The PDK used here is IHP SG13G2 with a modified .lib file: the timing, capacitance and power values were changed, while the .lef, .gds and wire RC files are unchanged. All results below are for the modified .lib, and differ from what the original PDK gives.

==> src/rtl/nic_common_pkg.sv <==
// rtl/nic_common_pkg.sv - shared NIC types and defaults
// Holds the edge_gen FSM state type and its default widths.
package nic_common_pkg;

  typedef enum logic [1:0] {IDLE, HIGH, LOW} edge_gen_state_t;

  localparam int EG_CNT_WIDTH   = 8;
  localparam int EG_PULSE_WIDTH = 16;

endpackage

==> src/rtl/edge_gen_if.sv <==
// rtl/edge_gen_if.sv - command and waveform bundle for edge_gen
// The master drives the train request; the slave (edge_gen) returns the waveform and status.
interface edge_gen_if #(
  parameter int CNT_WIDTH   = nic_common_pkg::EG_CNT_WIDTH,
  parameter int PULSE_WIDTH = nic_common_pkg::EG_PULSE_WIDTH
) ();

  logic                   start;
  logic                   stop;
  logic [CNT_WIDTH-1:0]   high_cycles;
  logic [CNT_WIDTH-1:0]   low_cycles;
  logic [PULSE_WIDTH-1:0] pulse_count;
  logic                   signal;
  logic                   pos_edge;
  logic                   neg_edge;
  logic                   busy;
  logic                   done;

  modport master (
    output start, stop, high_cycles, low_cycles, pulse_count,
    input  signal, pos_edge, neg_edge, busy, done
  );

  modport slave (
    input  start, stop, high_cycles, low_cycles, pulse_count,
    output signal, pos_edge, neg_edge, busy, done
  );

endinterface

==> src/rtl/load_down_counter.sv <==
// rtl/load_down_counter.sv - loadable down-counter with zero flag
// Load wins over enable; the count holds at zero rather than wrapping.
module load_down_counter #(
  parameter int WIDTH = 8
) (
  input  logic             clock,
  input  logic             reset,
  input  logic             load_i,
  input  logic [WIDTH-1:0] load_value_i,
  input  logic             enable_i,
  output logic [WIDTH-1:0] count_o,
  output logic             zero_o
);

  logic [WIDTH-1:0] count_q;
  logic [WIDTH-1:0] count_d;

  always_comb begin
    count_d = count_q;
    if (load_i) begin
      count_d = load_value_i;
    end else if (enable_i && (count_q != '0)) begin
      count_d = count_q - 1'b1;
    end
  end

  always_ff @(posedge clock or negedge reset) begin
    if (!reset) begin
      count_q <= '0;
    end else begin
      count_q <= count_d;
    end
  end

  assign count_o = count_q;
  assign zero_o  = (count_q == '0);

endmodule

==> src/rtl/edge_gen.sv <==
// rtl/edge_gen.sv - programmable pulse-train generator
// HIGH/LOW phases are timed by a down-counter loaded with length-1; pulses are counted at each LOW end.
module edge_gen
  import nic_common_pkg::*;
#(
  parameter int CNT_WIDTH   = EG_CNT_WIDTH,
  parameter int PULSE_WIDTH = EG_PULSE_WIDTH
) (
  input  logic      clock,
  input  logic      reset,
  edge_gen_if.slave eg
);

  edge_gen_state_t        state_q;
  logic                   signal_q, pos_q, neg_q, busy_q, done_q, stop_q;
  logic [CNT_WIDTH-1:0]   high_m1_q, low_m1_q;
  logic [PULSE_WIDTH-1:0] target_q, pulses_q;

  logic                   ph_load, ph_zero;
  logic [CNT_WIDTH-1:0]   ph_value, ph_cnt;
  logic [CNT_WIDTH-1:0]   high_m1_in, low_m1_in;
  logic [PULSE_WIDTH-1:0] pulses_inc;
  logic                   finished;

  // Lengths 0 and 1 both map to a single-cycle phase.
  assign high_m1_in = (eg.high_cycles == '0) ? '0 : eg.high_cycles - 1'b1;
  assign low_m1_in  = (eg.low_cycles == '0) ? '0 : eg.low_cycles - 1'b1;
  assign pulses_inc = (pulses_q == '1) ? pulses_q : pulses_q + 1'b1;
  assign finished   = ((target_q != '0) && (pulses_inc == target_q)) || stop_q || eg.stop;

  always_comb begin
    ph_load  = 1'b0;
    ph_value = high_m1_q;
    case (state_q)
      IDLE: if (eg.start) begin
        ph_load  = 1'b1;
        ph_value = high_m1_in;
      end
      HIGH: if (ph_zero) begin
        ph_load  = 1'b1;
        ph_value = low_m1_q;
      end
      LOW: if (ph_zero && !finished) begin
        ph_load  = 1'b1;
        ph_value = high_m1_q;
      end
      default: ;
    endcase
  end

  load_down_counter #(.WIDTH(CNT_WIDTH)) u_phase_cnt (
    .clock        (clock),
    .reset        (reset),
    .load_i       (ph_load),
    .load_value_i (ph_value),
    .enable_i     (busy_q),
    .count_o      (ph_cnt),
    .zero_o       (ph_zero)
  );

  always_ff @(posedge clock or negedge reset) begin
    if (!reset) begin
      state_q   <= IDLE;
      signal_q  <= 1'b0;
      pos_q     <= 1'b0;
      neg_q     <= 1'b0;
      busy_q    <= 1'b0;
      done_q    <= 1'b0;
      stop_q    <= 1'b0;
      high_m1_q <= '0;
      low_m1_q  <= '0;
      target_q  <= '0;
      pulses_q  <= '0;
    end else begin
      pos_q  <= 1'b0;
      neg_q  <= 1'b0;
      done_q <= 1'b0;
      case (state_q)
        IDLE: if (eg.start) begin
          state_q   <= HIGH;
          signal_q  <= 1'b1;
          pos_q     <= 1'b1;
          busy_q    <= 1'b1;
          high_m1_q <= high_m1_in;
          low_m1_q  <= low_m1_in;
          target_q  <= eg.pulse_count;
          pulses_q  <= '0;
          stop_q    <= 1'b0;
        end
        HIGH: begin
          if (eg.stop) stop_q <= 1'b1;
          if (ph_zero) begin
            state_q  <= LOW;
            signal_q <= 1'b0;
            neg_q    <= 1'b1;
          end
        end
        LOW: begin
          if (eg.stop) stop_q <= 1'b1;
          if (ph_zero) begin
            pulses_q <= pulses_inc;
            if (finished) begin
              state_q <= IDLE;
              busy_q  <= 1'b0;
              done_q  <= 1'b1;
              stop_q  <= 1'b0;
            end else begin
              state_q  <= HIGH;
              signal_q <= 1'b1;
              pos_q    <= 1'b1;
            end
          end
        end
        default: state_q <= IDLE;
      endcase
    end
  end

  assign eg.signal   = signal_q;
  assign eg.pos_edge = pos_q;
  assign eg.neg_edge = neg_q;
  assign eg.busy     = busy_q;
  assign eg.done     = done_q;

  a_high_cnt_bound: assert property (@(posedge clock) disable iff (!reset)
    (state_q == HIGH) |-> (ph_cnt <= high_m1_q));

endmodule
==> src/flat_wrapper.sv <==
// flat-port wrapper written by rule: the top's interface ports become plain ports
module edge_gen_flat import nic_common_pkg::*;
#(
  parameter int CNT_WIDTH   = EG_CNT_WIDTH,
  parameter int PULSE_WIDTH = EG_PULSE_WIDTH
)
  (clock, reset, eg_start, eg_stop, eg_high_cycles, eg_low_cycles, eg_pulse_count, eg_signal, eg_pos_edge, eg_neg_edge, eg_busy, eg_done);
  edge_gen_if #(.CNT_WIDTH(CNT_WIDTH), .PULSE_WIDTH(PULSE_WIDTH)) eg_i ();
  input  logic clock;
  input  logic reset;
  input wire logic [$bits(eg_i.start)-1:0] eg_start;
  input wire logic [$bits(eg_i.stop)-1:0] eg_stop;
  input wire logic [$bits(eg_i.high_cycles)-1:0] eg_high_cycles;
  input wire logic [$bits(eg_i.low_cycles)-1:0] eg_low_cycles;
  input wire logic [$bits(eg_i.pulse_count)-1:0] eg_pulse_count;
  output wire logic [$bits(eg_i.signal)-1:0] eg_signal;
  output wire logic [$bits(eg_i.pos_edge)-1:0] eg_pos_edge;
  output wire logic [$bits(eg_i.neg_edge)-1:0] eg_neg_edge;
  output wire logic [$bits(eg_i.busy)-1:0] eg_busy;
  output wire logic [$bits(eg_i.done)-1:0] eg_done;
  assign eg_i.start = eg_start;
  assign eg_i.stop = eg_stop;
  assign eg_i.high_cycles = eg_high_cycles;
  assign eg_i.low_cycles = eg_low_cycles;
  assign eg_i.pulse_count = eg_pulse_count;
  assign eg_signal = eg_i.signal;
  assign eg_pos_edge = eg_i.pos_edge;
  assign eg_neg_edge = eg_i.neg_edge;
  assign eg_busy = eg_i.busy;
  assign eg_done = eg_i.done;
  edge_gen #(.CNT_WIDTH(CNT_WIDTH), .PULSE_WIDTH(PULSE_WIDTH)) u_core (.clock(clock), .reset(reset), .eg(eg_i));
endmodule
==> config.mk <==
export PLATFORM = ihp-sg13g2
export DESIGN_NAME = edge_gen_flat
export DESIGN_NICKNAME = d
export VERILOG_FILES = /design/src/rtl/nic_common_pkg.sv /design/src/rtl/edge_gen_if.sv /design/src/rtl/load_down_counter.sv /design/src/rtl/edge_gen.sv /design/src/flat_wrapper.sv
export SDC_FILE = /design/constraint.sdc
export NUM_CORES = 1
export LEC_CHECK = 0
export BUFFER_PORTS_ARGS = -buffer_cell sg13g2_buf_2
export CAP_MARGIN = 20
export CORE_AREA = 25 25 136 139
export DETAILED_ROUTE_END_ITERATION = 12
export DIE_AREA = 0 0 161 164
export LIB_FILES = /design/modified/sg13g2_stdcell_typ_1p20V_25C.lib
export PLACE_DENSITY = 0.81
export SLEW_MARGIN = 30
export SYNTH_ARGS = -nofsm -noshare
export SYNTH_HDL_FRONTEND = slang
export SYNTH_SLANG_ARGS = --single-unit
==> constraint.sdc <==
create_clock -name clock -period 2.26 [get_ports clock]
set_clock_uncertainty 0.1 [all_clocks]
set_input_delay 0.113 -clock clock [delete_from_list [all_inputs] [get_ports clock]]
set_output_delay 0.113 -clock clock [all_outputs]
set_load 0.02 [all_outputs]
==> ihp-sg13g2_excerpts/config.mk <==
# From ihp-sg13g2/config.mk (excerpt)
# The design's config.mk overrides what is set with ?=.
export DONT_USE_CELLS += \
sg13g2_lgcp_1 \
sg13g2_sighold \
sg13g2_slgcp_1 \
sg13g2_dfrbp_2
export MIN_ROUTING_LAYER    ?= Metal2
export MAX_ROUTING_LAYER    ?= Metal5
==> ihp-sg13g2_excerpts/tech.lef <==
# From ihp-sg13g2/lef/sg13g2_tech.lef (excerpt)
LAYER Metal2
  TYPE ROUTING ;
  DIRECTION VERTICAL ;
  PITCH 0.48 ;
  WIDTH 0.20 ;
END Metal2
LAYER Metal3
  TYPE ROUTING ;
  DIRECTION HORIZONTAL ;
  PITCH 0.42 ;
  WIDTH 0.20 ;
END Metal3
LAYER Metal4
  TYPE ROUTING ;
  DIRECTION VERTICAL ;
  PITCH 0.48 ;
  WIDTH 0.20 ;
END Metal4
LAYER Metal5
  TYPE ROUTING ;
  DIRECTION HORIZONTAL ;
  PITCH 0.42 ;
  WIDTH 0.20 ;
END Metal5
# From ihp-sg13g2/lef/sg13g2_stdcell.lef (excerpt)
SITE CoreSite
  CLASS CORE ;
  SIZE 0.48 BY 3.78 ;
END CoreSite
==> ihp-sg13g2_excerpts/setRC.tcl <==
# From ihp-sg13g2/setRC.tcl (excerpt)
# kohm/um and pF/um, for estimates until the routed wires are extracted.
set_layer_rc -layer Metal2 -resistance 2.53519E-03 -capacitance 1.69121E-04
set_layer_rc -layer Metal3 -resistance 1.54329E-03 -capacitance 1.82832E-04
set_layer_rc -layer Metal4 -resistance 6.31424E-04 -capacitance 1.66454E-04
set_layer_rc -layer Metal5 -resistance 6.84051E-04 -capacitance 8.57431E-05
set_wire_rc -signal -resistance 2.07259E-03 -capacitance 1.73072E-04
set_wire_rc -clock -resistance 2.48603E-03 -capacitance 1.44812E-04
==> ihp-sg13g2_excerpts/modified/cells.lib <==
/* modified .lib (not the original values) */
/* An excerpt, not the whole library; the values are the modified ones that the flow read. It holds,
   for a selection of cell families, the type with the most total area after synthesis of run 1. It
   also covers part of the worst setup path after synthesis of run 1. Some of that path's arcs have
   their delay table, with only the index points near the path's slews and loads. Of an arc's
   conditions, only those that set its delay on the path are kept. The other tables are samples, cut
   to their first index points. Everything else is left out. */
/* /design/modified/sg13g2_stdcell_typ_1p20V_25C.lib (modified) */
library (sg13g2_stdcell_typ_1p20V_25C) {
  delay_model : table_lookup;
  capacitive_load_unit (1,pf);
  leakage_power_unit : "1pW";
  time_unit : "1ns";
  voltage_unit : "1V";
  input_threshold_pct_fall : 50;
  input_threshold_pct_rise : 50;
  nom_voltage : 1.2;
  output_threshold_pct_fall : 50;
  output_threshold_pct_rise : 50;
  slew_lower_threshold_pct_fall : 20;
  slew_lower_threshold_pct_rise : 20;
  slew_upper_threshold_pct_fall : 80;
  slew_upper_threshold_pct_rise : 80;
  power_lut_template (POWER_7x7ds1) {
    variable_1 : input_transition_time;
    variable_2 : total_output_net_capacitance;
  }
  lu_table_template (TIMING_DELAY_7x7ds1) {
    variable_1 : input_net_transition;
    variable_2 : total_output_net_capacitance;
  }
  power_lut_template (passive_POWER_7x1ds1) {
    variable_1 : input_transition_time;
  }
  cell (sg13g2_a21o_1) {
    area : 12.7008;
    pin (X) {
      direction : "output";
      function : "((A1*A2)+B1)";
      timing () {
        related_pin : "A1";
        timing_sense : positive_unate;
        timing_type : combinational;
        when : "!B1";
        cell_fall (TIMING_DELAY_7x7ds1) {
          index_1 ("0.0186, 0.0966");
          index_2 ("0.001, 0.0234");
          values ( \
            "0.0975532, 0.16501", \
            "0.129229, 0.197404" \
          );
        }
      }
    }
    pin (A1) {
      direction : "input";
      capacitance : 0.00214689;
      rise_capacitance : 0.00214088;
      fall_capacitance : 0.0021529;
    }
    pin (A2) {
      direction : "input";
      capacitance : 0.0022178;
      rise_capacitance : 0.0022526;
      fall_capacitance : 0.00218299;
    }
    pin (B1) {
      direction : "input";
      capacitance : 0.00207899;
      rise_capacitance : 0.00212981;
      fall_capacitance : 0.00202817;
    }
  }
  cell (sg13g2_a21oi_1) {
    area : 9.072;
    cell_leakage_power : 210.638;
    pin (Y) {
      direction : "output";
      function : "!((A1*A2)+B1)";
    }
    pin (A1) {
      direction : "input";
      capacitance : 0.002381;
      rise_capacitance : 0.00235888;
      fall_capacitance : 0.00240312;
    }
    pin (A2) {
      direction : "input";
      capacitance : 0.0024091;
      rise_capacitance : 0.0024457;
      fall_capacitance : 0.0023725;
    }
    pin (B1) {
      direction : "input";
      capacitance : 0.00227385;
      rise_capacitance : 0.00232955;
      fall_capacitance : 0.00221815;
    }
  }
  cell (sg13g2_and3_1) {
    area : 12.7008;
    cell_leakage_power : 240.526;
    pin (X) {
      direction : "output";
      function : "(A*B*C)";
      timing () {
        related_pin : "C";
        timing_sense : positive_unate;
        timing_type : combinational;
        cell_rise (TIMING_DELAY_7x7ds1) {
          index_1 ("0.0966, 0.174, 0.3294, 0.6408");
          index_2 ("0.001, 0.0234, 0.039");
          values ( \
            "0.12408, 0.19553, 0.236898", \
            "0.143612, 0.216433, 0.258038", \
            "0.173411, 0.249041, 0.290645", \
            "0.216371, 0.297905, 0.339905" \
          );
        }
      }
    }
    pin (A) {
      direction : "input";
      capacitance : 0.00180036;
      rise_capacitance : 0.00179531;
      fall_capacitance : 0.00180541;
    }
    pin (B) {
      direction : "input";
      capacitance : 0.00178523;
      rise_capacitance : 0.00181514;
      fall_capacitance : 0.00175533;
    }
    pin (C) {
      direction : "input";
      capacitance : 0.00179096;
      rise_capacitance : 0.00182939;
      fall_capacitance : 0.00175253;
    }
  }
  cell (sg13g2_buf_4) {
    area : 14.5152;
    pin (X) {
      direction : "output";
      function : "A";
      timing () {
        related_pin : "A";
        timing_sense : positive_unate;
        timing_type : combinational;
        cell_fall (TIMING_DELAY_7x7ds1) {
          index_1 ("0.0186, 0.0966");
          index_2 ("0.001, 0.0936, 0.156");
          values ( \
            "0.0761824, 0.154508, 0.197712", \
            "0.121811, 0.201367, 0.244762" \
          );
        }
      }
    }
    pin (A) {
      direction : "input";
      capacitance : 0.00273959;
      rise_capacitance : 0.00285581;
      fall_capacitance : 0.00262338;
    }
  }
  cell (sg13g2_buf_8) {
    area : 23.5872;
    cell_leakage_power : 1094.45;
    pin (X) {
      direction : "output";
      function : "A";
    }
    pin (A) {
      direction : "input";
      capacitance : 0.00633868;
      rise_capacitance : 0.00644455;
      fall_capacitance : 0.00623281;
    }
  }
  cell (sg13g2_dfrbpq_1) {
    area : 48.9888;
    cell_leakage_power : 832.141;
    pin (Q) {
      direction : "output";
      function : "IQ";
      timing () {
        related_pin : "CLK";
        timing_sense : non_unate;
        timing_type : rising_edge;
        cell_rise (TIMING_DELAY_7x7ds1) {
          index_1 ("0.0186, 0.0966");
          index_2 ("0.001, 0.0234, 0.039");
          values ( \
            "0.132865, 0.188323, 0.225141", \
            "0.164801, 0.220747, 0.257664" \
          );
        }
      }
    }
    pin (CLK) {
      direction : "input";
      capacitance : 0.00301895;
      rise_capacitance : 0.00323659;
      fall_capacitance : 0.00276504;
      internal_power () {
        rise_power (passive_POWER_7x1ds1) {
          index_1 ("0.0186, 0.0966, 0.174");
          values ( \
            "0.00817463, 0.00788877, 0.00790831" \
          );
        }
      }
    }
    pin (D) {
      direction : "input";
      capacitance : 0.00154739;
      rise_capacitance : 0.00153639;
      fall_capacitance : 0.00155839;
    }
    pin (RESET_B) {
      direction : "input";
      capacitance : 0.00554446;
      rise_capacitance : 0.00555528;
      fall_capacitance : 0.00553543;
    }
    ff (IQ,IQN) {
      clear : "RESET_B'";
      clocked_on : "CLK";
      next_state : "D";
    }
  }
  cell (sg13g2_inv_1) {
    area : 5.4432;
    cell_leakage_power : 105.845;
    pin (Y) {
      direction : "output";
      function : "!(A)";
      timing () {
        related_pin : "A";
        timing_sense : negative_unate;
        timing_type : combinational;
        cell_rise (TIMING_DELAY_7x7ds1) {
          index_1 ("0.0186, 0.0966");
          index_2 ("0.001, 0.0234, 0.039");
          values ( \
            "0.0259115, 0.10697, 0.161453", \
            "0.0501901, 0.160498, 0.217151" \
          );
        }
      }
    }
    pin (A) {
      direction : "input";
      capacitance : 0.00278143;
      rise_capacitance : 0.00283162;
      fall_capacitance : 0.00273124;
    }
  }
  cell (sg13g2_mux2_1) {
    area : 18.144;
    cell_leakage_power : 569.043;
    pin (X) {
      direction : "output";
      function : "(!S*A0)+(S*A1)";
      timing () {
        related_pin : "A0";
        timing_sense : positive_unate;
        timing_type : combinational;
        cell_rise (TIMING_DELAY_7x7ds1) {
          index_1 ("0.0186, 0.0966, 0.174");
          index_2 ("0.001, 0.0234, 0.039");
          values ( \
            "0.0567666, 0.107509, 0.139404", \
            "0.0822841, 0.133266, 0.16523", \
            "0.0996486, 0.151272, 0.183339" \
          );
        }
      }
      internal_power () {
        related_pin : "S";
        rise_power (POWER_7x7ds1) {
          index_1 ("0.0186, 0.0966, 0.174");
          index_2 ("0.001, 0.0234");
          values ( \
            "0.011346, 0.0118217", \
            "0.0112318, 0.0116834", \
            "0.0111928, 0.0115559" \
          );
        }
      }
    }
    pin (A0) {
      direction : "input";
      capacitance : 0.00205761;
      rise_capacitance : 0.00208903;
      fall_capacitance : 0.00202618;
    }
    pin (A1) {
      direction : "input";
      capacitance : 0.00213461;
      rise_capacitance : 0.00216591;
      fall_capacitance : 0.00210332;
    }
    pin (S) {
      direction : "input";
      capacitance : 0.00373723;
      rise_capacitance : 0.00377148;
      fall_capacitance : 0.00370298;
    }
  }
  cell (sg13g2_nand2_1) {
    area : 7.2576;
    cell_leakage_power : 157.616;
    pin (Y) {
      direction : "output";
      function : "!(A*B)";
      internal_power () {
        related_pin : "B";
        rise_power (POWER_7x7ds1) {
          index_1 ("0.0186, 0.0966");
          index_2 ("0.001, 0.0234, 0.039");
          values ( \
            "0.00243605, 0.0026203, 0.00258948", \
            "0.00224554, 0.0024503, 0.00245679" \
          );
        }
      }
    }
    pin (A) {
      direction : "input";
      capacitance : 0.00210673;
      rise_capacitance : 0.00213718;
      fall_capacitance : 0.00207628;
    }
    pin (B) {
      direction : "input";
      capacitance : 0.00217403;
      rise_capacitance : 0.0022601;
      fall_capacitance : 0.00208795;
    }
  }
  cell (sg13g2_nand3_1) {
    area : 9.072;
    pin (Y) {
      direction : "output";
      function : "!(A*B*C)";
      timing () {
        related_pin : "C";
        timing_sense : negative_unate;
        timing_type : combinational;
        cell_fall (TIMING_DELAY_7x7ds1) {
          index_1 ("0.0186, 0.0966");
          index_2 ("0.001, 0.0234, 0.039");
          values ( \
            "0.0645807, 0.21754, 0.322551", \
            "0.093669, 0.252852, 0.358426" \
          );
        }
      }
    }
    pin (A) {
      direction : "input";
      capacitance : 0.00210223;
      rise_capacitance : 0.00212849;
      fall_capacitance : 0.00207597;
    }
    pin (B) {
      direction : "input";
      capacitance : 0.00219693;
      rise_capacitance : 0.00227388;
      fall_capacitance : 0.00211997;
    }
    pin (C) {
      direction : "input";
      capacitance : 0.00217479;
      rise_capacitance : 0.00226318;
      fall_capacitance : 0.00208641;
    }
  }
  cell (sg13g2_nor2_1) {
    area : 7.2576;
    cell_leakage_power : 171.652;
    pin (Y) {
      direction : "output";
      function : "!(A+B)";
    }
    pin (A) {
      direction : "input";
      capacitance : 0.00297987;
      rise_capacitance : 0.00295194;
      fall_capacitance : 0.0030078;
    }
    pin (B) {
      direction : "input";
      capacitance : 0.00286068;
      rise_capacitance : 0.00293291;
      fall_capacitance : 0.00278843;
    }
  }
  cell (sg13g2_nor4_1) {
    area : 10.8864;
    pin (Y) {
      direction : "output";
      function : "!(A+B+C+D)";
      timing () {
        related_pin : "A";
        timing_sense : negative_unate;
        timing_type : combinational;
        cell_rise (TIMING_DELAY_7x7ds1) {
          index_1 ("0.0186, 0.0966, 0.174");
          index_2 ("0.001, 0.0234");
          values ( \
            "0.14252, 0.4706", \
            "0.173628, 0.502668", \
            "0.194355, 0.526418" \
          );
        }
      }
    }
    pin (A) {
      direction : "input";
      capacitance : 0.00292701;
      rise_capacitance : 0.00289335;
      fall_capacitance : 0.00296067;
    }
    pin (B) {
      direction : "input";
      capacitance : 0.00294294;
      rise_capacitance : 0.00293399;
      fall_capacitance : 0.00295188;
    }
    pin (C) {
      direction : "input";
      capacitance : 0.00291288;
      rise_capacitance : 0.00292645;
      fall_capacitance : 0.00289931;
    }
    pin (D) {
      direction : "input";
      capacitance : 0.00277594;
      rise_capacitance : 0.00286597;
      fall_capacitance : 0.00268592;
    }
  }
  cell (sg13g2_o21ai_1) {
    area : 9.072;
    cell_leakage_power : 200.091;
    pin (Y) {
      direction : "output";
      function : "!((A1+A2)*B1)";
      timing () {
        related_pin : "A2";
        timing_sense : negative_unate;
        timing_type : combinational;
        cell_rise (TIMING_DELAY_7x7ds1) {
          index_1 ("0.0966, 0.174");
          index_2 ("0.001, 0.0234");
          values ( \
            "0.0729548, 0.209153", \
            "0.0900899, 0.23804" \
          );
        }
      }
    }
    pin (A1) {
      direction : "input";
      capacitance : 0.00246123;
      rise_capacitance : 0.00252885;
      fall_capacitance : 0.00239361;
    }
    pin (A2) {
      direction : "input";
      capacitance : 0.00243864;
      rise_capacitance : 0.0025751;
      fall_capacitance : 0.00230217;
    }
    pin (B1) {
      direction : "input";
      capacitance : 0.00234303;
      rise_capacitance : 0.00240872;
      fall_capacitance : 0.00227734;
    }
  }
  cell (sg13g2_or2_1) {
    area : 9.072;
    cell_leakage_power : 155.108;
    pin (X) {
      direction : "output";
      function : "(A+B)";
      timing () {
        related_pin : "A";
        timing_sense : positive_unate;
        timing_type : combinational;
        cell_rise (TIMING_DELAY_7x7ds1) {
          index_1 ("0.0186, 0.0966, 0.174");
          index_2 ("0.001, 0.0234, 0.039");
          values ( \
            "0.0400204, 0.0868621, 0.1177", \
            "0.0664066, 0.11362, 0.144495", \
            "0.0834229, 0.131253, 0.162099" \
          );
        }
      }
    }
    pin (A) {
      direction : "input";
      capacitance : 0.00259219;
      rise_capacitance : 0.00258227;
      fall_capacitance : 0.0026021;
    }
    pin (B) {
      direction : "input";
      capacitance : 0.00241198;
      rise_capacitance : 0.00246641;
      fall_capacitance : 0.00235753;
    }
  }
  cell (sg13g2_xnor2_1) {
    area : 14.5152;
    cell_leakage_power : 338.895;
    pin (Y) {
      direction : "output";
      function : "!(A^B)";
      timing () {
        related_pin : "A";
        timing_sense : non_unate;
        timing_type : combinational;
        cell_rise (TIMING_DELAY_7x7ds1) {
          index_1 ("0.0186, 0.0966, 0.174");
          index_2 ("0.001, 0.0234");
          values ( \
            "0.0429729, 0.147268", \
            "0.0647309, 0.172681", \
            "0.0782473, 0.19463" \
          );
        }
      }
    }
    pin (A) {
      direction : "input";
      capacitance : 0.00612775;
      rise_capacitance : 0.00616393;
      fall_capacitance : 0.00609157;
    }
    pin (B) {
      direction : "input";
      capacitance : 0.00554626;
      rise_capacitance : 0.00556947;
      fall_capacitance : 0.00552304;
    }
  }
}
# results with the modified .lib
# The excerpt's cells in the synthesized netlist of run 1
# synth_cell_usage
cell_type	n	area_um2
dfrbpq_1	64	3135.3
mux2_1	24	435.5
nand2_1	52	377.4
o21ai_1	39	353.8
buf_8	10	235.9
nand3_1	26	235.9
xnor2_1	14	203.2
a21oi_1	21	190.5
nor2_1	26	188.7
a21o_1	7	88.9
inv_1	16	87.1
and3_1	6	76.2
or2_1	6	54.4
buf_4	3	43.5
nor4_1	4	43.5
types not in the excerpt (16)	137	1395.1
all cells	455	7145.0

# Cell delays on the worst setup path before layout of run 1
# No wires, ideal clock.
# synth_launch
kind	reg2reg
launch_clk_at_ns	0.0000
# synth_path_arcs
cell_type	pins	edges	input_transition_ns	load_pF	cell_delay_ns
dfrbpq_1	CLK->Q	rise->rise	0.0000	0.0064	0.1387
buf_8	A->X	rise->rise	0.0324	0.0202	0.0855
nand3_1	A->Y	rise->fall	0.0296	0.0026	0.0650
buf_4	A->X	fall->fall	0.0551	0.0329	0.1247
nor4_2	B->Y	fall->rise	0.0495	0.0103	0.2122
and3_1	C->X	rise->rise	0.1844	0.0029	0.1518
nor3_1	C->Y	rise->fall	0.0321	0.0030	0.0401
nor4_1	A->Y	fall->rise	0.0373	0.0023	0.1689
nand4_1	C->Y	rise->fall	0.1264	0.0046	0.1600
o21ai_1	A2->Y	fall->rise	0.1082	0.0045	0.0972
nand3_1	C->Y	rise->fall	0.0773	0.0026	0.0979
buf_4	A->X	fall->fall	0.0610	0.0281	0.1241
a21o_1	A1->X	fall->fall	0.0455	0.0016	0.1102
# synth_capture
t_arrival_ns	1.5764
required_ns	2.0584
setup_slack_ns	0.4820

# results with the modified .lib
==> impl_metrics.py, run 1 <==
metrics = {
    "run_status": {
        "status": "complete, but fails checks",
        "violations": "max-fanout violations",
    },
    "timing": {
        "hold_violations": 0,
        "relSlewSlack_pct": 85.86,
        "fmax_mhz": 471.2,
        "grt_setup_unrepaired": "false",
        "fin_crit_sh_pct": 93.91,
        "worstMarginPinSlew_ps": 354.5,
        "tns_ps": 0,
        "finalSetupViolCount": 0,
        "period_needed_ps": 2122,
        "maxSlewViolCount": 0,
        "drv_fanout": 1,
    },
    "placed_design": {
        "port_buffers": 40,
        "gp_congestion": 0.5295,
        "dpl_cell_area_mm2": 0.007247,
        "hpwl_mm": 10.14,
    },
    "final_layout": {
        "seqCellArea_mm2": 0.003135,
        "diodes": 0,
        "final_cell_area_mm2": 0.008461,
        "areaGrowthSynthToFinish_pct": 18.41,
        "drive_gt1_share_pct": 11.83,
        "multi_input_area_mm2": 0.003397,
        "nNetsFinal": 596,
        "n_fill_cell": 535,
    },
    "synth": {
        "synth_fp_nets": 491,
        "ys.flop_type": "dfrbpq_1",
        "synth_warnings": 1,
        "synth.distinct_cells": 31,
        "synth.largest_area_cell": "dfrbpq_1",
        "synth_area_mm2": 0.007145,
        "synthTopCellsByArea": "dfrbpq_1, mux2_1, nand2_1",
        "postSynthAreaPerCell_um2": 15.70,
        "synthCells": 455,
        "synth_top_cell_area_share_pct": 43.88,
        "yosysMostFrequentCell": "dfrbpq_1",
        "synth_commonest_cells": "dfrbpq_1, nand2_1, o21ai_1",
        "seq_area_frac_synth_pct": 43.88,
        "synth_seq_cells": 64,
    },
    "route": {
        "drt-vias-per-instance": 6.489,
        "drt-total-wl_mm": 14.32,
        "num_vias": 3621,
        "dr.pass1.iters": 4,
        "drt-initial-drc-count": 336,
        "drc": 0,
        "ant_nets": 0,
        "wl_per_cell_um": 25.67,
    },
    "power_and_ir_drop": {
        "leakage_nw": 458.7,
        "max-vdd-ir-drop_uv": 5659,
        "power_density_mw_per_mm2": 439.9,
    },
    "critical_path": {
        "end_kind": "flip-flop",
        "slowest_delay_ps": 350,
        "cp.arrival_ps": 2300,
        "path_cells": "nand4_1 -> nor4_2 -> a21oi_1 -> a221oi_1 -> and4_1 -> nand4_1 -> o21ai_1 -> nand3_1 -> buf_2 -> a21o_1",
        "cpMaxStageDelayCell": "nand4_1",
        "cp.required_ps": 2440,
        "cp-start-kind": "flip-flop",
        "path_max_fanout": 8,
        "worst-setup-path-type": "reg -> reg",
        "critPathMostFrequentCell": "nand4_1",
    },
    "grt": {
        "grt_start_max_net_pins": 17,
        "antenna_found_initial": 0,
        "globalRouteOverflowTotal": 0,
        "grt_pass1_wl_mm": 22.71,
        "grt_pass1_vias": 3532,
        "grtUsageTotal_pct": 7.540,
    },
    "clocking": {
        "cts.clk_slew.worst_paths_ps": 40,
        "cts.sinks": 64,
        "ctsLongestPathBuffers": 2,
        "cts-root-buf": "buf_4",
        "h-tree-depth": 4,
        "numCtsBuffers": 17,
        "tritoncts": "done",
        "insertion_delay_ps": 380,
    },
    "die": {
        "ioPinCount": 41,
        "die-height_um": 164,
        "dieArea_mm2": 0.02640,
        "start_util_pct": 59.04,
        "num_tap_cells": 0,
        "row_count": 29,
        "die_w_um": 161,
        "coreArea_mm2": 0.01210,
    },
    "run": {
        "drv_cap": 0,
    },
    "hold_path": {
        "hold_class": "in -> async",
    },
}
flip-flops by register name (all words and copies together) (netlist names):
signal                      cells
u_core.eg.neg_edge              1
u_core.eg.signal                1
u_core.u_phase_cnt.count_o      8
u_core.pulses_q                16
u_core.eg.done                  1
u_core.target_q                16
u_core.high_m1_q                8
u_core.stop_q                   1
u_core.eg.busy                  1
u_core.eg.pos_edge              1
u_core.low_m1_q                 8
u_core.state_q                  2
routing by layer:
| layer | GRT usage, % | vias to the layer above | wire length (µm) |
|---|---|---|---|
| Metal1 | - | 1824 | - |
| Metal2 | 19.84 | 1665 | 7492 |
| Metal3 | 11.29 | 132 | 6182 |
| Metal4 | 0.1219 | 0 | 648 |
| Metal5 | 0 | - | 0 |
critical path: cells and delay by family (launching register included):
family                 cells  cell delay (ps)
AO/OA/AOI/OAI              4              430
buffers and inverters      1              170
AND/OR/NAND/NOR            5             1120
flip-flops                 1              210
where the power goes:
group	total (W)	switching, W	internal [W]
logic	0.00102	0.000370	0.000650
registers	0.00168	0.000165	0.00152
clock network	0.00102	0.000292	0.000730
total	0.00372	0.000826	0.00289
what timing repair did:
item / 4_1_cts / 5_1_grt
endpoints found under the hold margin: 42 / 0
hold buffers: 46 / 0
endpoints found under the setup margin: 0 / 8
setup buffers: 0 / 8
resized for setup: 0 / 2
cell usage in the layout, fill, tap and decap left out, types with 5 or more instances in the layout:
| cell | instances |
|---|---|
| nand2b_1 | 29 |
| nor2b_1 | 11 |
| o21ai_1 | 39 |
| buf_1 | 40 |
| xnor2_1 | 14 |
| a21o_1 | 7 |
| a21oi_1 | 21 |
| nand4_1 | 13 |
| xor2_1 | 6 |
| inv_1 | 16 |
| a221oi_1 | 10 |
| dfrbpq_1 | 64 |
| or2_1 | 6 |
| buf_2 | 45 |
| buf_8 | 16 |
| and2_1 | 5 |
| mux2_1 | 24 |
| and3_1 | 6 |
| nand2_1 | 52 |
| nand3_1 | 26 |
| nor3_1 | 14 |
| dlygate4sd3_1 | 46 |
| nor2_1 | 25 |
logic make-up after synthesis:
| family | share of synthesized area [%] |
|---|---|
| buffers and inverters | 8.634 |
| muxes | 6.095 |
| AOI/OAI and AO/OA | 11.50 |
| xor gates and xnor gates | 4.063 |
| and+or+nand+nor | 25.83 |
| DFF | 43.88 |
worst paths after layout:
| path | start | to | slack (ps) | cells after the start |
|---|---|---|---|---|
| setup / recovery | u_core.pulses_q[7] | u_core.u_phase_cnt.count_o[7] | 140 | 10 |
| hold / removal | reset | u_core.low_m1_q[7] | 20 | 2 |
| setup reg to reg | u_core.pulses_q[7] | u_core.u_phase_cnt.count_o[7] | 140 | 10 |
| hold reg to reg | u_core.low_m1_q[5] | u_core.low_m1_q[5] | 150 | 2 |
| max in group asynchronous | reset | u_core.pulses_q[12] | 1530 | 3 |
| min in group clock | u_core.low_m1_q[5] | u_core.low_m1_q[5] | 150 | 2 |
cell type report:
type                    instances  area share [%]
flip-flops and latches         64           37.06
multi-input cells             330           40.15
repair buffers                131           17.13
inverters                      16           1.029
clock buffers                  17           4.632
per-stage QoR:
step                utilization, %  power [W]  hold slack [ps]  std cells  setup slack [ps]
floorplan                        -   0.002336            80.69        455             482.0
global placement             59.88   0.002518            134.6        487             153.9
detailed placement           59.88   0.002564            137.2        487             113.2
CTS                          69.33   0.003713            1.197        550             105.6
global route                 69.91   0.003921            14.10        558            0.1656
finish                       69.91   0.003722            21.59        558             137.6
Power figures use the tool's default switching activity.
==> inputs of run 2 (changes only) <==
--- a/config.mk
+++ b/config.mk
@@ -7,9 +7,9 @@
 export LEC_CHECK = 0
 export BUFFER_PORTS_ARGS = -buffer_cell sg13g2_buf_2
 export CAP_MARGIN = 20
-export CORE_AREA = 25 25 136 139
+export CORE_AREA = 25 25 124 152
 export DETAILED_ROUTE_END_ITERATION = 12
-export DIE_AREA = 0 0 161 164
+export DIE_AREA = 0 0 149 177
 export LIB_FILES = /design/modified/sg13g2_stdcell_typ_1p20V_25C.lib
 export PLACE_DENSITY = 0.81
 export SLEW_MARGIN = 30
# results with the modified .lib
==> run 2 against run 1 <==
- final cell count down 0.18%
- first-iteration DRC count down 4.2%
- clock-buffer cell count unchanged
- register-to-register slack about the same
- via count up 2.6%
- total power down 0.30%
- critical path type unchanged
- critical endpoint unchanged
- routed wire length up 4.5%
- the flow still finishes with violations (max-fanout violations)
==> impl_metrics.py, run 2 (synthesized netlist as in run 1, its figures left out) <==
metrics = {
    "route": {
        "dr.pass1.iters": 5,
        "drt-total-wl_mm": 14.97,
        "drc": 0,
        "num_vias": 3714,
        "drt-vias-per-instance": 6.668,
        "drt-initial-drc-count": 322,
        "ant_nets": 0,
        "wl_per_cell_um": 26.87,
    },
    "power_and_ir_drop": {
        "power_density_mw_per_mm2": 438.0,
        "leakage_nw": 468.1,
        "p_total_w": 0.003711,
        "max-vdd-ir-drop_uv": 5243,
    },
    "placed_design": {
        "dpl_cell_area_mm2": 0.007232,
        "gp_congestion": 0.5196,
        "dpl.cell_count": 485,
        "hpwl_mm": 10.56,
        "port_buffers": 40,
        "pre_cts_ws_ps": 78.19,
    },
    "die": {
        "die_w_um": 149,
        "start_util_pct": 58.21,
        "dieArea_mm2": 0.02637,
        "ioPinCount": 41,
        "num_tap_cells": 0,
        "row_count": 33,
        "die-height_um": 177,
        "coreArea_mm2": 0.01227,
    },
    "clocking": {
        "cts.clk_slew.worst_paths_ps": 40,
        "h-tree-depth": 4,
        "cts-root-buf": "buf_4",
        "numCtsBuffers": 17,
        "insertion_delay_ps": 380,
        "ctsLongestPathBuffers": 2,
        "tritoncts": "done",
        "cts.sinks": 64,
    },
    "timing": {
        "worstMarginPinSlew_ps": 369.1,
        "fmax_mhz": 468.9,
        "drv_fanout": 1,
        "fin_ws_ps": 127.3,
        "fin_crit_sh_pct": 94.37,
        "grt_setup_unrepaired": "false",
        "period_needed_ps": 2133,
        "hold_violations": 0,
        "relSlewSlack_pct": 85.28,
        "tns_ps": 0,
        "maxSlewViolCount": 0,
        "finalSetupViolCount": 0,
    },
    "final_layout": {
        "mostFrequentLayoutCells": "dfrbpq_1, nand2_1, buf_2, dlygate4sd3_1",
        "nNetsFinal": 595,
        "final_cell_area_mm2": 0.008471,
        "final_common_cell": "dfrbpq_1",
        "areaGrowthSynthToFinish_pct": 18.56,
        "drive_gt1_share_pct": 12.57,
        "final_cells": 557,
        "top_regs": "u_core.pulses_q (16), u_core.target_q (16)",
        "diodes": 0,
        "n_fill_cell": 567,
    },
    "critical_path": {
        "startpoint": "u_core.pulses_q[7]",
        "reg2reg_from": "u_core.pulses_q[7]",
        "slowest_delay_ps": 320,
        "r2r-end": "u_core.u_phase_cnt.count_o[7]",
        "rrSetupSlack_ps": 130,
        "cpMaxStageDelayCell": "nor4_2",
        "critPathMostFrequentCell": "nand4_1",
        "cp.required_ps": 2440,
        "cp.arrival_ps": 2310,
        "end_kind": "flip-flop",
        "worst-setup-path-type": "reg -> reg",
        "setup.worst_path.end": "u_core.u_phase_cnt.count_o[7]",
        "cp-start-kind": "flip-flop",
        "worstRegToRegCells": 10,
        "path_max_fanout": 8,
        "path_cells": "nand4_1 -> nor4_2 -> nand2_1 -> mux2_1 -> and4_1 -> nand4_1 -> o21ai_1 -> nand3_1 -> buf_2 -> a21o_1",
    },
    "run_status": {
        "violations": "max-fanout violations",
        "status": "complete, but fails checks",
    },
    "grt": {
        "globalRouteOverflowTotal": 0,
        "grt_pass1_wl_mm": 22.96,
        "grt_pass1_vias": 3529,
        "antenna_found_initial": 0,
        "grtUsageTotal_pct": 7.880,
        "grt_start_max_net_pins": 17,
    },
    "hold_path": {
        "hold_class": "in -> async",
    },
    "run": {
        "drv_cap": 0,
    },
}
run 2: how the worst min path moves through the flow:
stage                            start            endpoint  slack, ps  depth (start not counted)
floorplan             eg_low_cycles[0]  u_core.low_m1_q[0]         80                          1
global placement    u_core.low_m1_q[5]  u_core.low_m1_q[5]        130                          2
detailed placement  u_core.low_m1_q[1]  u_core.low_m1_q[1]        140                          2
CTS                              reset  u_core.low_m1_q[6]         90                          2
global route                     reset  u_core.low_m1_q[7]        110                          2
finish                           reset  u_core.low_m1_q[4]        110                          2
run 2: stage by stage:
stage	hold WS, ps	util, %
floorplan	80.69	-
global placement	130.8	58.92
detailed placement	136.0	58.92
CTS	93.88	68.10
global route	106.1	69.02
finish	113.4	69.02
run 2: area by class of cell:
cell class	count	area (µm²)	area share, %
multi-input combinational	330	3422	40.39
timing repair buffer	130	1435	16.94
clock buffer	17	391.9	4.626
sequential	64	3135	37.01
inverter	16	87.09	1.028
run 2: power breakdown:
| part | total [W] | switching [W] | internal [W] |
|---|---|---|---|
| sequential | 0.00169 | 0.000170 | 0.00152 |
| combinational | 0.00100 | 0.000367 | 0.000638 |
| clock | 0.00102 | 0.000291 | 0.000729 |
run 2: routing by layer:
| metal | wire length [µm] | GRT usage, % | vias up |
|---|---|---|---|
| Metal3 | 5270 | 9.754 | 213 |
| Metal4 | 1374 | 0.4189 | 0 |
| Metal1 | - | - | 1819 |
| Metal5 | 0 | 0 | - |
| Metal2 | 8322 | 22.94 | 1682 |
run 2: worst max-delay path: cells and delay by family (launching register included):
| family | cells | cell delay, ps |
|---|---|---|
| AOI/OAI and AO/OA | 2 | 260 |
| buffers and inverters | 1 | 170 |
| DFF | 1 | 210 |
| muxes | 1 | 110 |
| and+or+nand+nor | 6 | 1170 |
run 2: what timing repair did:
| action | CTS | global route |
|---|---|---|
| endpoints found under the setup margin | 0 | 12 |
| hold buffers | 45 | 0 |
| gates resized for setup | 0 | 5 |
| hold endpoints to repair | 42 | 0 |
| setup buffers | 0 | 10 |
